--- src/rtl/matmul_sequencer.sv ---
// Control FSM sequencing one matmul on the systolic array and writing its overflow flags.
// Optional FLAGS_STICKY_EN: the flag accumulator persists across operations until clr_flags_i.
module matmul_sequencer #(
  parameter int DATA_WIDTH = 32,
  parameter int BUS_WIDTH  = 64,
  parameter int MAX_DIM    = BUS_WIDTH / DATA_WIDTH,
  parameter int DIM_W      = $clog2(MAX_DIM) + 1,
  parameter int STEP_W     = $clog2(3 * MAX_DIM) + 1
) (
  input  logic                         clk_i,
  input  logic                         rst_i,
  input  logic                         start_i,
  input  logic [DIM_W-1:0]             n_dim_i,
  input  logic [DIM_W-1:0]             k_dim_i,
  input  logic [DIM_W-1:0]             m_dim_i,
  input  logic                         clr_flags_i,
  input  logic [MAX_DIM*MAX_DIM-1:0]   ovf_i,
  output logic                         busy_o,
  output logic                         done_o,
  output logic                         err_o,
  output logic                         array_clr_o,
  output logic                         array_en_o,
  output logic [STEP_W-1:0]            step_o,
  output logic                         flags_we_o,
  output logic [BUS_WIDTH-1:0]         flags_data_o
);

  localparam int NCELL = MAX_DIM * MAX_DIM;
  localparam logic [DIM_W-1:0] MAX_D = DIM_W'(MAX_DIM);

  typedef enum logic [2:0] {
    S_IDLE,
    S_CLEAR,
    S_FEED,
    S_DRAIN,
    S_FLAGS,
    S_DONE
  } state_e;

  state_e               state_q, state_d;
  logic [DIM_W-1:0]     n_q, n_d, k_q, k_d, m_q, m_d;
  logic [STEP_W-1:0]    step_q, step_d;
  logic [STEP_W-1:0]    last_step;
  logic [NCELL-1:0]     acc_q, acc_d;
  logic [NCELL-1:0]     mask;
  logic [BUS_WIDTH-1:0] flags_q, flags_d;
  logic                 err_q, err_d;
  logic                 dims_ok;

  assign dims_ok = (n_dim_i != '0) && (n_dim_i <= MAX_D) &&
                   (k_dim_i != '0) && (k_dim_i <= MAX_D) &&
                   (m_dim_i != '0) && (m_dim_i <= MAX_D);

  // L-1 = n+k+m-3: the final feed step index.
  assign last_step = STEP_W'(n_q) + STEP_W'(k_q) + STEP_W'(m_q) - STEP_W'(3);

  always_comb begin
    mask = '0;
    for (int unsigned r = 0; r < MAX_DIM; r++) begin
      for (int unsigned c = 0; c < MAX_DIM; c++) begin
        mask[r*MAX_DIM+c] = (DIM_W'(r) < n_q) && (DIM_W'(c) < m_q);
      end
    end
  end

  always_comb begin
    state_d     = state_q;
    n_d         = n_q;
    k_d         = k_q;
    m_d         = m_q;
    step_d      = step_q;
    acc_d       = acc_q;
    flags_d     = flags_q;
    err_d       = 1'b0;
    busy_o      = 1'b0;
    done_o      = 1'b0;
    array_clr_o = 1'b0;
    array_en_o  = 1'b0;
    flags_we_o  = 1'b0;

    unique case (state_q)
      S_IDLE: begin
        if (start_i) begin
          n_d = n_dim_i;
          k_d = k_dim_i;
          m_d = m_dim_i;
          if (dims_ok) state_d = S_CLEAR;
          else         err_d   = 1'b1;
        end
      end
      S_CLEAR: begin
        busy_o      = 1'b1;
        array_clr_o = 1'b1;
        step_d      = '0;
`ifndef FLAGS_STICKY_EN
        acc_d       = '0;
`endif
        state_d     = S_FEED;
      end
      S_FEED: begin
        busy_o     = 1'b1;
        array_en_o = 1'b1;
        acc_d      = acc_q | (ovf_i & mask);
        if (step_q == last_step) begin
          step_d  = '0;
          state_d = S_DRAIN;
        end else begin
          step_d  = step_q + STEP_W'(1);
        end
      end
      S_DRAIN: begin
        busy_o  = 1'b1;
        acc_d   = acc_q | (ovf_i & mask);
        state_d = S_FLAGS;
      end
      S_FLAGS: begin
        busy_o     = 1'b1;
        flags_we_o = 1'b1;
        state_d    = S_DONE;
      end
      S_DONE: begin
        done_o  = 1'b1;
        state_d = S_IDLE;
      end
      default: state_d = S_IDLE;
    endcase

`ifdef FLAGS_STICKY_EN
    // Clear takes priority over any accumulation in the same cycle.
    if (clr_flags_i) acc_d = '0;
`endif

    // Snapshot includes the final drain sample, so FLAGS presents a stable value.
    if (state_q == S_DRAIN) flags_d = BUS_WIDTH'(acc_d);
  end

`ifndef FLAGS_STICKY_EN
  logic unused_clr_flags;
  assign unused_clr_flags = clr_flags_i;
`endif

  always_ff @(posedge clk_i or posedge rst_i) begin
    if (rst_i) begin
      state_q <= S_IDLE;
      n_q     <= '0;
      k_q     <= '0;
      m_q     <= '0;
      step_q  <= '0;
      acc_q   <= '0;
      flags_q <= '0;
      err_q   <= 1'b0;
    end else begin
      state_q <= state_d;
      n_q     <= n_d;
      k_q     <= k_d;
      m_q     <= m_d;
      step_q  <= step_d;
      acc_q   <= acc_d;
      flags_q <= flags_d;
      err_q   <= err_d;
    end
  end

  assign step_o       = step_q;
  assign err_o        = err_q;
  assign flags_data_o = flags_q;

endmodule

--- config.mk ---
export PLATFORM = ihp-sg13g2
export DESIGN_NAME = matmul_sequencer
export DESIGN_NICKNAME = d
export VERILOG_FILES = /design/src/rtl/matmul_sequencer.sv
export SDC_FILE = /design/constraint.sdc
export NUM_CORES = 1
export LEC_CHECK = 0
export ABC_AREA = 1
export BUFFER_PORTS_ARGS = -buffer_cell sg13g2_buf_2
export CORE_AREA = 18 18 96 99
export CTS_CLUSTER_SIZE = 7
export DETAILED_ROUTE_END_ITERATION = 7
export DIE_AREA = 0 0 114 117
export PLACE_DENSITY = 0.76
export SYNTH_ARGS = -nofsm -noshare
export SYNTH_HDL_FRONTEND = slang
export SYNTH_SLANG_ARGS = --single-unit
--- constraint.sdc ---
create_clock -name clk_i -period 1.6 [get_ports clk_i]
set_input_delay 0.08 -clock clk_i [delete_from_list [all_inputs] [get_ports clk_i]]
set_output_delay 0.08 -clock clk_i [all_outputs]
set_load 0.05 [all_outputs]
==> results of run 1 <==
[metrics by stage]
step,utilization,std cells,cell area (um2)
after global routing,0.476,239,2940
after global placement,0.462,232,2850
after CTS,0.476,239,2940
after floorplan,-,263,3030
final,0.476,239,2940
after detailed placement,0.462,232,2850
[flip-flops by register name (all words and copies together), names as in the netlist]
name	count
k_q	2
flags_data_o	4
n_q	2
step_o	4
state_q	3
acc_q	4
m_q	2
err_o	1
[final cells by class]
class | count | area share
Sequential cell | 22 | 0.367
Multi-Input combinational cell | 99 | 0.325
Tie cell | 60 | 0.148
Timing Repair Buffer | 30 | 0.0902
Inverter | 21 | 0.0414
Clock buffer | 5 | 0.0247
Clock inverter | 2 | 0.00371
[synthesized netlist by cell type]
cell type / number / area [um2]
nor2b_1: 5 / 45.4
and2_1: 1 / 9.07
nand2_1: 27 / 196
nand2b_2: 2 / 29.0
nor3_1: 5 / 45.4
inv_4: 1 / 10.9
dfrbpq_1: 22 / 1080
o21ai_1: 11 / 99.8
nor3_2: 1 / 16.3
inv_2: 1 / 7.26
nor2_1: 9 / 65.3
a21oi_2: 1 / 14.5
tielo: 1 / 7.26
xor2_1: 2 / 29.0
mux2_1: 4 / 72.6
inv_1: 19 / 103
buf_1: 61 / 443
a21oi_1: 3 / 27.2
nor2_2: 2 / 21.8
xnor2_1: 7 / 102
nand3_1: 14 / 127
nand2_2: 5 / 54.4
[per-layer routing]
metal   track usage  vias up  share of wire
Metal5            0        -              0
Metal4            0        0          0.015
Metal3       0.0792       19           0.42
Metal2        0.135      431           0.57
Metal1            -      607              -
[layout by cell type, fill, tap and decap left out]
| cell | Yosys | final |
|---|---|---|
| nor2_1 | 9 | 9 |
| nand2_2 | 5 | 5 |
| tielo | 1 | 60 |
| dfrbpq_1 | 22 | 22 |
| buf_1 | 61 | 4 |
| inv_2 | 1 | 1 |
| nand2b_2 | 2 | 2 |
| nor2b_1 | 5 | 5 |
| buf_2 | 0 | 26 |
| xnor2_1 | 7 | 7 |
| a21oi_1 | 3 | 3 |
| mux2_1 | 4 | 4 |
| and2_1 | 1 | 1 |
| o21ai_1 | 11 | 11 |
| nand2_1 | 27 | 27 |
| buf_4 | 0 | 5 |
| nor2_2 | 2 | 2 |
| nand3_1 | 14 | 14 |
| xor2_1 | 2 | 2 |
| a21oi_2 | 1 | 1 |
| nor3_2 | 1 | 1 |
| nor3_1 | 5 | 5 |
| inv_1 | 19 | 21 |
| inv_4 | 1 | 1 |
[worst max-delay path: stages (launching register included)]
cell	delay [ns]
dfrbpq_1	0.25
inv_4	0.05
nand2_2	0.04
nand3_1	0.13
nand3_1	0.10
nand2_1	0.08
nand2_2	0.04
nand2_1	0.05
nand2_1	0.04
nand3_1	0.10
nor2_1	0.09
nand2b_2	0.09
nand3_1	0.06
nand2_1	0.05
[power by group through the flow]
stage                     clock (W)  sequential, W  combinational (W)
after floorplan                   0        0.00127           0.000922
after global placement            0        0.00116            0.00124
after detailed placement          0        0.00116            0.00126
after CTS                  0.000243        0.00115            0.00126
after global routing       0.000263        0.00117            0.00139
final                      0.000238        0.00115            0.00126
[how the worst max path moves through the flow]
stage / start / to / slack [ns] / cells past startpoint
final: n_q[1]$_DFFE_PP0P_ / step_o[1]$_DFFE_PP0P_ / 0.34 / 13
after global routing: n_q[1]$_DFFE_PP0P_ / step_o[0]$_DFFE_PP0P_ / 0.19 / 13
after CTS: n_q[1]$_DFFE_PP0P_ / step_o[0]$_DFFE_PP0P_ / 0.33 / 13
after detailed placement: n_q[1]$_DFFE_PP0P_ / step_o[0]$_DFFE_PP0P_ / 0.34 / 13
after global placement: n_q[1]$_DFFE_PP0P_ / step_o[0]$_DFFE_PP0P_ / 0.40 / 13
after floorplan: state_q[0]$_DFFE_PP0P_ / busy_o / 0.09 / 4
[cell families (layout without fill, tap and decap cells)]
family	after synthesis	in the layout	share of synthesized area
XOR/XNOR	9	9	0.0502
flip-flops	22	22	0.414
AO/OA/AOI/OAI	15	15	0.0544
other	1	60	0.00279
AND/OR/NAND/NOR	71	71	0.234
multiplexers	4	4	0.0279
buffers and inverters	82	58	0.217
==> results.md, run 1 <==
- Outcome: finished clean
- Largest net degree at the start of global routing: 9
- Die area: 13300 um2
- Max-fanout violation count: 0
- Hold path endpoint: m_q[1]$_DFFE_PP0P_
- Min Tclk post-route: about 1.3 ns
- Final antenna-violating net count: 0
- Netlist Area Pre-Place: 2600 um2
- Lkg Pwr: approximately 210 nW
- Synth Instances: 204
- Routed length on Metal2: approximately 2.8 mm
- Logic pwr share: 0.475
- CTS max path bufs: 2
- Internal: 0.00158 W
- Ant diodes: 0
- Port Buf Inserts: 26
- First-pass GRT wire length: between 7 and 8 mm
- I/O Pins: 88
- Minimum hold slack: ~0.068 ns
- Worst-Skew Late Latency: 0.19 ns
- Residual DRC: 0
- Routed WL per cell: 20.7 um
- Metal4 routed WL: 76 um
- Vias in the first global route: 1152
- Pre-antenna DRT Iters: 4
- Worst reg2reg endpoint: step_o[1]$_DFFE_PP0P_
- Nets: around 250
- Fillers: 397
- Post-CTS Setup Inserts: 0
- Total track usage: 0.0522
- Hold Path Depth: 3
- DRC marker count from the first detailed-route iteration: 41
- Num CTS Buffers: 5
- Reg-to-reg startpoint: n_q[1]$_DFFE_PP0P_
- Sequential area share after synthesis: 0.414
- Final Worst Setup Slack: 0.339 ns
- Clk network pwr share: 0.090
- Worst-path clk slew: 0.05 ns
- HP Start: m_dim_i[1]
- Register-to-Register Path Depth: 13
- Maximum net fanout on the critical path: 4
- Reg area: roughly 1100 um2
- Tcrit/Tclk final: 0.788
- Area of the multi-input gates: 954 um2
- Root Buffer Master: buf_4
- Final Setup Violations: 0
- Remaining Overflow, GRT: 0
- DR vias: roughly 1100
- Net Sw Frac: 0.403
- Seq pwr share: 0.435
- Hold buffer count at cts: 0
- Critical Path Sink Type: flip-flop
- Share of layout cells above drive strength 1: 0.184
- Worst R2R Setup Slack: 0.34 ns
- Rel. slew slack: 0.886
- Final hold vios: 0
- Clk sinks: 22
- Crit start category: flip-flop
- Total Power: about 0.0026 W
- Site Rows: 21
- RePlAce Congestion: 0.544
- Die Ht: approximately 120 um
- Yosys cell types: 22
- Metal3 wire length: 2.07 mm
- Initial Util: 0.422
- RSZ-0062 raised after global routing: no
- Avg Inst Size Synth: 12.8 um2
- Max Transition Viols Final: 0
- Core area: 6170 um2
- Final wirelength: 4.96 mm
- Min-delay worst type: input port to flip-flop
- Worst Clk Skew: around 0.0069 ns
- Ys Warns: 1
- Area Overhead vs Synth: 12.8%
- Fmax: 793 MHz
- Dpl ws: 0.342 ns
- Number of antenna violations at the first check in global routing: 0
- Max-cap violations: 0
- Die W: 114 um
- Post-cts sizing count: 0
- HPWL after detailed placement: around 4.2 mm
- H-tree depth: 2
- Routed vias/inst: 4.42
- Slew @ Worst Pin: 0.287 ns
- CTS tree: done
- WP data arrival: 1.34 ns
- Pwr dens: 901 nW/um2
- CP required: about 1.7 ns
- NetSw: 0.00107 W
- # Taps: 0
- Setup TNS: 0 ns
- Worst VDD drop: 10.0 mV
- Seq cells post-synth: 22
- Critical path class: flip-flop to flip-flop
Power figures use the tool's default switching activity.
==> inputs of run 2 (changes only) <==
- ABC_AREA: 1 -> 0
- CORE_AREA: 18 18 96 99 -> 18 18 98 101
- DIE_AREA: 0 0 114 117 -> 0 0 116 119
- clock period: 1.6 -> 1.2 ns (I/O delays scaled with it)
==> run 2 against run 1 <==
Compared with the run above: total power is 45% higher; combinational power is 52% higher; design area is 9.8% higher; maximum frequency is 6.8% higher; critical path depth is 6 lower.
==> results.md, run 2 <==
- Ant diodes: 0
- Port Buf Inserts: 26
- Pre-antenna DRT Iters: 4
- Hold Path Depth: 3
- Yosys cell types: 28
- Sequential area share after synthesis: 0.386
- Most Frequent Cell on Critical Path: o21ai_1
- Worst-Skew Late Latency: 0.19 ns
- HPWL after detailed placement: 4.69 mm
- Most common cell in the netlist: buf_1
- Critical path class: flip-flop to flip-flop
- DR vias: 1178
- Synth top area share: 0.386
- Vias in the first global route: 1249
- Worst path depth: 7
- Pwr dens: 1190 nW/um2
- Cell Count, Final, Fillers Out: about 250
- Cells after DPL: approximately 240
- CTS max path bufs: 2
- Root Buffer Master: buf_4
- Fillers: between 300 and 400
- Tcrit/Tclk final: 0.984
- Final hold vios: 0
- Critical Path Sink Type: flip-flop
- Crit start category: flip-flop
- Site Rows: 21
- Ys Warns: 1
- Avg Inst Size Synth: 13.6 um2
- Setup TNS: 0 ns
- Most frequent cells in the layout: tielo, buf_2, buf_1
- I/O Pins: 88
- DRC marker count from the first detailed-route iteration: 78
- Reg area: 1090 um2
- Routing usage on Metal3: 0.0826
- Top cells by area, synth: dfrbpq_1, buf_1, xnor2_1, mux2_1, a21oi_1
- Worst-path clk slew: 0.05 ns
- Critical path's top delay family: compound AO/OA/AOI/OAI gates
- # Taps: 0
- Max Transition Viols Final: 0
- Netlist Area Pre-Place: 2790 um2
- H-tree depth: 2
- Die area: 13800 um2
- Maximum net fanout on the critical path: 5
- Worst Clk Skew: 0.00357 ns
- Die Ht: between 100 and 150 um
- CP Cell Sequence: buf_2 -> and2_1 -> a221oi_1 -> o21ai_1 -> o21ai_1 -> and4_2 -> a21oi_1
- Most common cell after layout, fill and taps aside: tielo
- Share of layout cells above drive strength 1: 0.174
- RSZ-0062 raised after global routing: yes
- Register-to-Register Path Depth: 7
- Fmax: 847 MHz
- Metal2 track demand over resource: 0.154
- Leading area contributor after synthesis: dfrbpq_1
- First-pass GRT wire length: ~8.6 mm
- Hold buffer count at cts: 0
- GRT Metal4 Usage: 0.00105
- Num CTS Buffers: 5
- CTS tree: done
- Residual DRC: 0
- Rel. slew slack: 0.917
- Final antenna-violating net count: 0
- Placed inst area: 3110 um2
- Primary FF master, synth: dfrbpq_1
- Final wirelength: 5.71 mm
- Lkg Pwr: 207 nW
- Area Overhead vs Synth: 15.7%
- Largest net degree at the start of global routing: 9
- Remaining Overflow, GRT: 0
- CP required: between 1 and 1.5 ns
- Core area: 6330 um2
- Slowest cell on crit path: dfrbpq_2
- Total track usage: 0.0567
- Outcome: finished clean
- Die W: 116 um
- Synth Instances: 205
- CP max stage delay: 0.21 ns
- Seq cells post-synth: 22
- Top cells by count, synth: buf_1, dfrbpq_1, nand2_1, a21oi_1, o21ai_1
- Buf/Inv on CP: 1
- Number of antenna violations at the first check in global routing: 0
- Initial Util: 0.441
- WP data arrival: 1.25 ns
- Final Setup Violations: 0
- Min-delay worst type: input port to flip-flop
- Routed WL per cell: 22.6 um
- Max-fanout violation count: 0
- Max-cap violations: 0
- Area of the multi-input gates: 1120 um2
- Cell area after layout: 3230 um2
- Nets: 267
- Routed vias/inst: 4.66
- Slew @ Worst Pin: 0.208 ns
- Min Tclk post-route: ~1.2 ns
- Clk sinks: 22
- Most Crowded Layer GR: Metal2
- Post-layout util: 0.510
- RePlAce Congestion: 0.526
- Worst VDD drop: 13.1 mV
==> run 2: layer usage <==
layer   wire (um)  up-vias
Metal1          -      663
Metal2       3260      495
Metal3       2380       20
Metal4         79        0
Metal5          0        -
==> run 2: cell type report <==
cell class / count / share of cell area
clock buffers: 5 / 0.0225
flip-flops and latches: 22 / 0.336
clock inverters: 2 / 0.00337
multi-input cells: 104 / 0.347
repair buffers: 50 / 0.139
inverters: 10 / 0.0169
tie cells: 60 / 0.135
==> run 2: final timing paths <==
check | end | slack, ns | startpoint
worst min-delay path | acc_q[3]$_DFF_PP0_ | 0.05 | ovf_i[3]
worst min register to register | flags_data_o[3]$_DFFE_PP0P_ | 0.30 | flags_data_o[3]$_DFFE_PP0P_
worst max-delay path | step_o[1]$_DFFE_PP0P_ | 0.02 | n_q[1]$_DFFE_PP0P_
min in group asynchronous | acc_q[1]$_DFF_PP0_ | 0.20 | rst_i
worst max register to register | step_o[1]$_DFFE_PP0P_ | 0.02 | n_q[1]$_DFFE_PP0P_
max in group asynchronous | acc_q[0]$_DFF_PP0_ | 0.72 | rst_i
==> run 2: per-stage QoR <==
step	hold slack [ns]	setup slack (ns)	total power (W)
CTS	0.0438	0.00771	0.00381
finish	0.0533	0.0196	0.00385
global placement	0.251	0.0198	0.00344
global route	0.0364	-0.0735	0.00410
floorplan	0.174	0.0199	0.00308
detailed placement	0.254	-0.00600	0.00347
==> run 2: cells by family after synthesis <==
| group | after synthesis | share of synthesized area |
|---|---|---|
| flip-flops | 22 | 0.386 |
| multiplexers | 10 | 0.0664 |
| XOR/XNOR | 12 | 0.0625 |
| AO/OA/AOI/OAI | 33 | 0.115 |
| buffers and inverters | 78 | 0.210 |
| other | 1 | 0.00260 |
| AND/OR/NAND/NOR | 49 | 0.157 |
==> run 2: power breakdown <==
part           total [W]  switching [W]  internal (W)
clock network   0.000322       0.000163      0.000159
registers        0.00161       0.000191       0.00142
logic            0.00192        0.00113      0.000793
==> run 2: worst min-delay path: cells and delay by family <==
kind,cells,cell delay (ns)
compound gates,1,0.05
buf+inv,1,0.06
simple gates,1,0.04
==> run 2: repair_timing <==
action                     4_1_cts  5_1_grt
setup endpoints to repair        4        6
gates cloned                     0        0
resized for setup                2        4
setup buffers                    0        3
pin swaps                        1        5
==> inputs of run 3 (changes only) <==
- CORE_AREA: 18 18 98 101 -> 18 18 100 103
- DIE_AREA: 0 0 116 119 -> 0 0 118 121
- clock period: 1.2 -> 1.08 ns (I/O delays scaled with it)
==> run 3 against run 2 <==
Compared with the run above: the run now ends with negative setup slack unresolved; total power grew 13%; die area grew 3.4%; routed wire length shrank 4.5%; design area grew 3.5%; clock-buffer cell count is the same; worst setup slack lost 0.12 ns; final cell count grew 5.1%; sequential share of layout area shrank 1.0 points; first-iteration DRC count grew 15%; critical path type unchanged; largest cell class unchanged.
==> results.md, run 3 (synthesis results as in run 2) <==
- Outcome: finished, violations left
- Failing checks: negative setup slack
- Seq pwr share: 0.402
- NetSw: 0.00165 W
- CTS max path bufs: 2
- Max-fanout violation count: 0
- Logic pwr share: 0.517
- Tcrit/Tclk final: 1.09
- Crit start category: flip-flop
- CTS tree: done
- Most common cell after layout, fill and taps aside: tielo
- Final antenna-violating net count: 0
- Maximum net fanout on the critical path: 5
- Final hold vios: 0
- Max-cap violations: 0
- Rel. slew slack: 0.921
- Net Sw Frac: 0.377
- Worst R2R Setup Slack: -0.1 ns
- Final wirelength: around 5.5 mm
- RePlAce Congestion: 0.528
- Root Buffer Master: buf_4
- Routed WL per cell: 20.5 um
- DR vias: 1192
- Remaining Overflow, GRT: 0
- Placed inst area: 3180 um2
- DRC marker count from the first detailed-route iteration: 90
- Worst-path clk slew: about 0.040 ns
- Die W: 118 um
- Share of layout cells above drive strength 1: 0.180
- Slew @ Worst Pin: 0.198 ns
- Worst VDD drop: 20.8 mV
- Routed vias/inst: around 4.5
- Residual DRC: 0
- First-pass GRT wire length: about 8.0 mm
- WP data arrival: 1.25 ns
- Register-to-Register Path Depth: 7
- Critical Path Sink Type: flip-flop
- # Taps: 0
- H-tree depth: 2
- Hold Path Depth: 2
- Vias in the first global route: 1287
- Total Power: roughly 0.0044 W
- Die Ht: 121 um
- Ant diodes: 0
- Most frequent cells in the layout: tielo, buf_1, buf_2
- Nets: 280
- Total track usage: 0.0513
- Worst-Skew Late Latency: 0.19 ns
- Metal4 routed WL: 37 um
- Max Transition Viols Final: 0
- Routed length on Metal2: ~3.1 mm
- Setup TNS: -0.428 ns
- Min-delay worst type: input port to flip-flop
- Num CTS Buffers: 5
- Fmax: between 800 and 900 MHz
- Site Rows: 22
- Final Setup Violations: 5
- Clk network pwr share: 0.081
- Cell area after layout: 3340 um2
- Initial Util: 0.411
- Worst Clk Skew: 0.00484 ns
- Pre-antenna DRT Iters: 4
- Min Tclk post-route: 1.18 ns
- Dpl ws: -0.119 ns
- Port Buf Inserts: 26
- Largest net degree at the start of global routing: 9
- HPWL after detailed placement: 4.55 mm
- Pwr dens: 1310 nW/um2
- Critical path class: flip-flop to flip-flop
- Internal: 0.00272 W
- Lkg Pwr: 227 nW
- CP required: 1.15 ns
- Area Overhead vs Synth: 19.7%
- RSZ-0062 raised after global routing: yes
- Final Worst Setup Slack: -0.0966 ns
- Number of antenna violations at the first check in global routing: 0
- Die area: 14300 um2
- Core area: 6790 um2
- Metal3 wire length: 2.28 mm
- I/O Pins: 88
- Clk sinks: 22
run 3: cell count changes in the layout (fill, tap and decap cells not counted):
cell,previous run,this run
nand2b_1,5,4
nand2b_2,0,1
inv_1,12,11
buf_2,29,27
nor2b_2,0,1
dfrbpq_1,18,16
buf_1,19,33
buf_4,5,6
nor2b_1,3,2
dfrbpq_2,4,6
inv_2,0,1
run 3: worst max-delay path, cell delays in order, from the launching register on:
cell and delay, ns:
dfrbpq_2 0.21, buf_1 0.08, and2_1 0.08, a221oi_1 0.19
o21ai_1 0.09, o21ai_1 0.11, and4_2 0.22, a21oi_1 0.06
run 3: cell type report:
cell class / count / area [um2]
Clock buffer: 5 / 72.6
Clock inverter: 2 / 10.9
Fill cell: 427 / 3450
Inverter: 10 / 56.2
Multi-Input combinational cell: 104 / 1130
Sequential cell: 22 / 1090
Tie cell: 60 / 435
Timing Repair Buffer: 63 / 546
run 3: power groups by stage:
stage	Clock (W)	Combinational (W)	Sequential, W
after global routing	0.000387	0.00247	0.00179
final	0.000353	0.00225	0.00175
after floorplan	0	0.00156	0.00187
after CTS	0.000363	0.00217	0.00176
after detailed placement	0	0.00215	0.00176
after global placement	0	0.00212	0.00176
run 3: what timing repair did:
item,CTS,global route
pin swaps,2,7
hold buffers,0,0
gates resized for setup,5,6
setup buffers,1,5
setup endpoints to repair,7,7
run 3: per-stage QoR:
stage                     instances   util  hold WS (ns)
after global routing            266  0.492        0.0447
after detailed placement        254  0.468         0.260
after global placement          254  0.468         0.245
after floorplan                 264      -         0.168
after CTS                       262  0.484        0.0539
final                           266  0.492        0.0614
run 3: worst paths after layout:
check,startpoint,to
max reg2reg,m_q[1]$_DFFE_PP0P_,step_o[3]$_DFFE_PP0P_
min reg2reg,flags_data_o[3]$_DFFE_PP0P_,flags_data_o[3]$_DFFE_PP0P_
min in group asynchronous,rst_i,state_q[2]$_DFFE_PP0P_
max in group asynchronous,rst_i,k_q[0]$_DFFE_PP0P_
min,k_dim_i[0],k_q[0]$_DFFE_PP0P_
max,m_q[1]$_DFFE_PP0P_,step_o[3]$_DFFE_PP0P_
run 3: metal layers:
| layer | global-route usage | part of all wire | vias up |
|---|---|---|---|
| Metal3 | 0.0799 | 0.42 | 12 |
| Metal1 | - | - | 688 |
| Metal4 | 0 | 0.0068 | 0 |
| Metal2 | 0.133 | 0.57 | 492 |
| Metal5 | 0 | 0 | - |
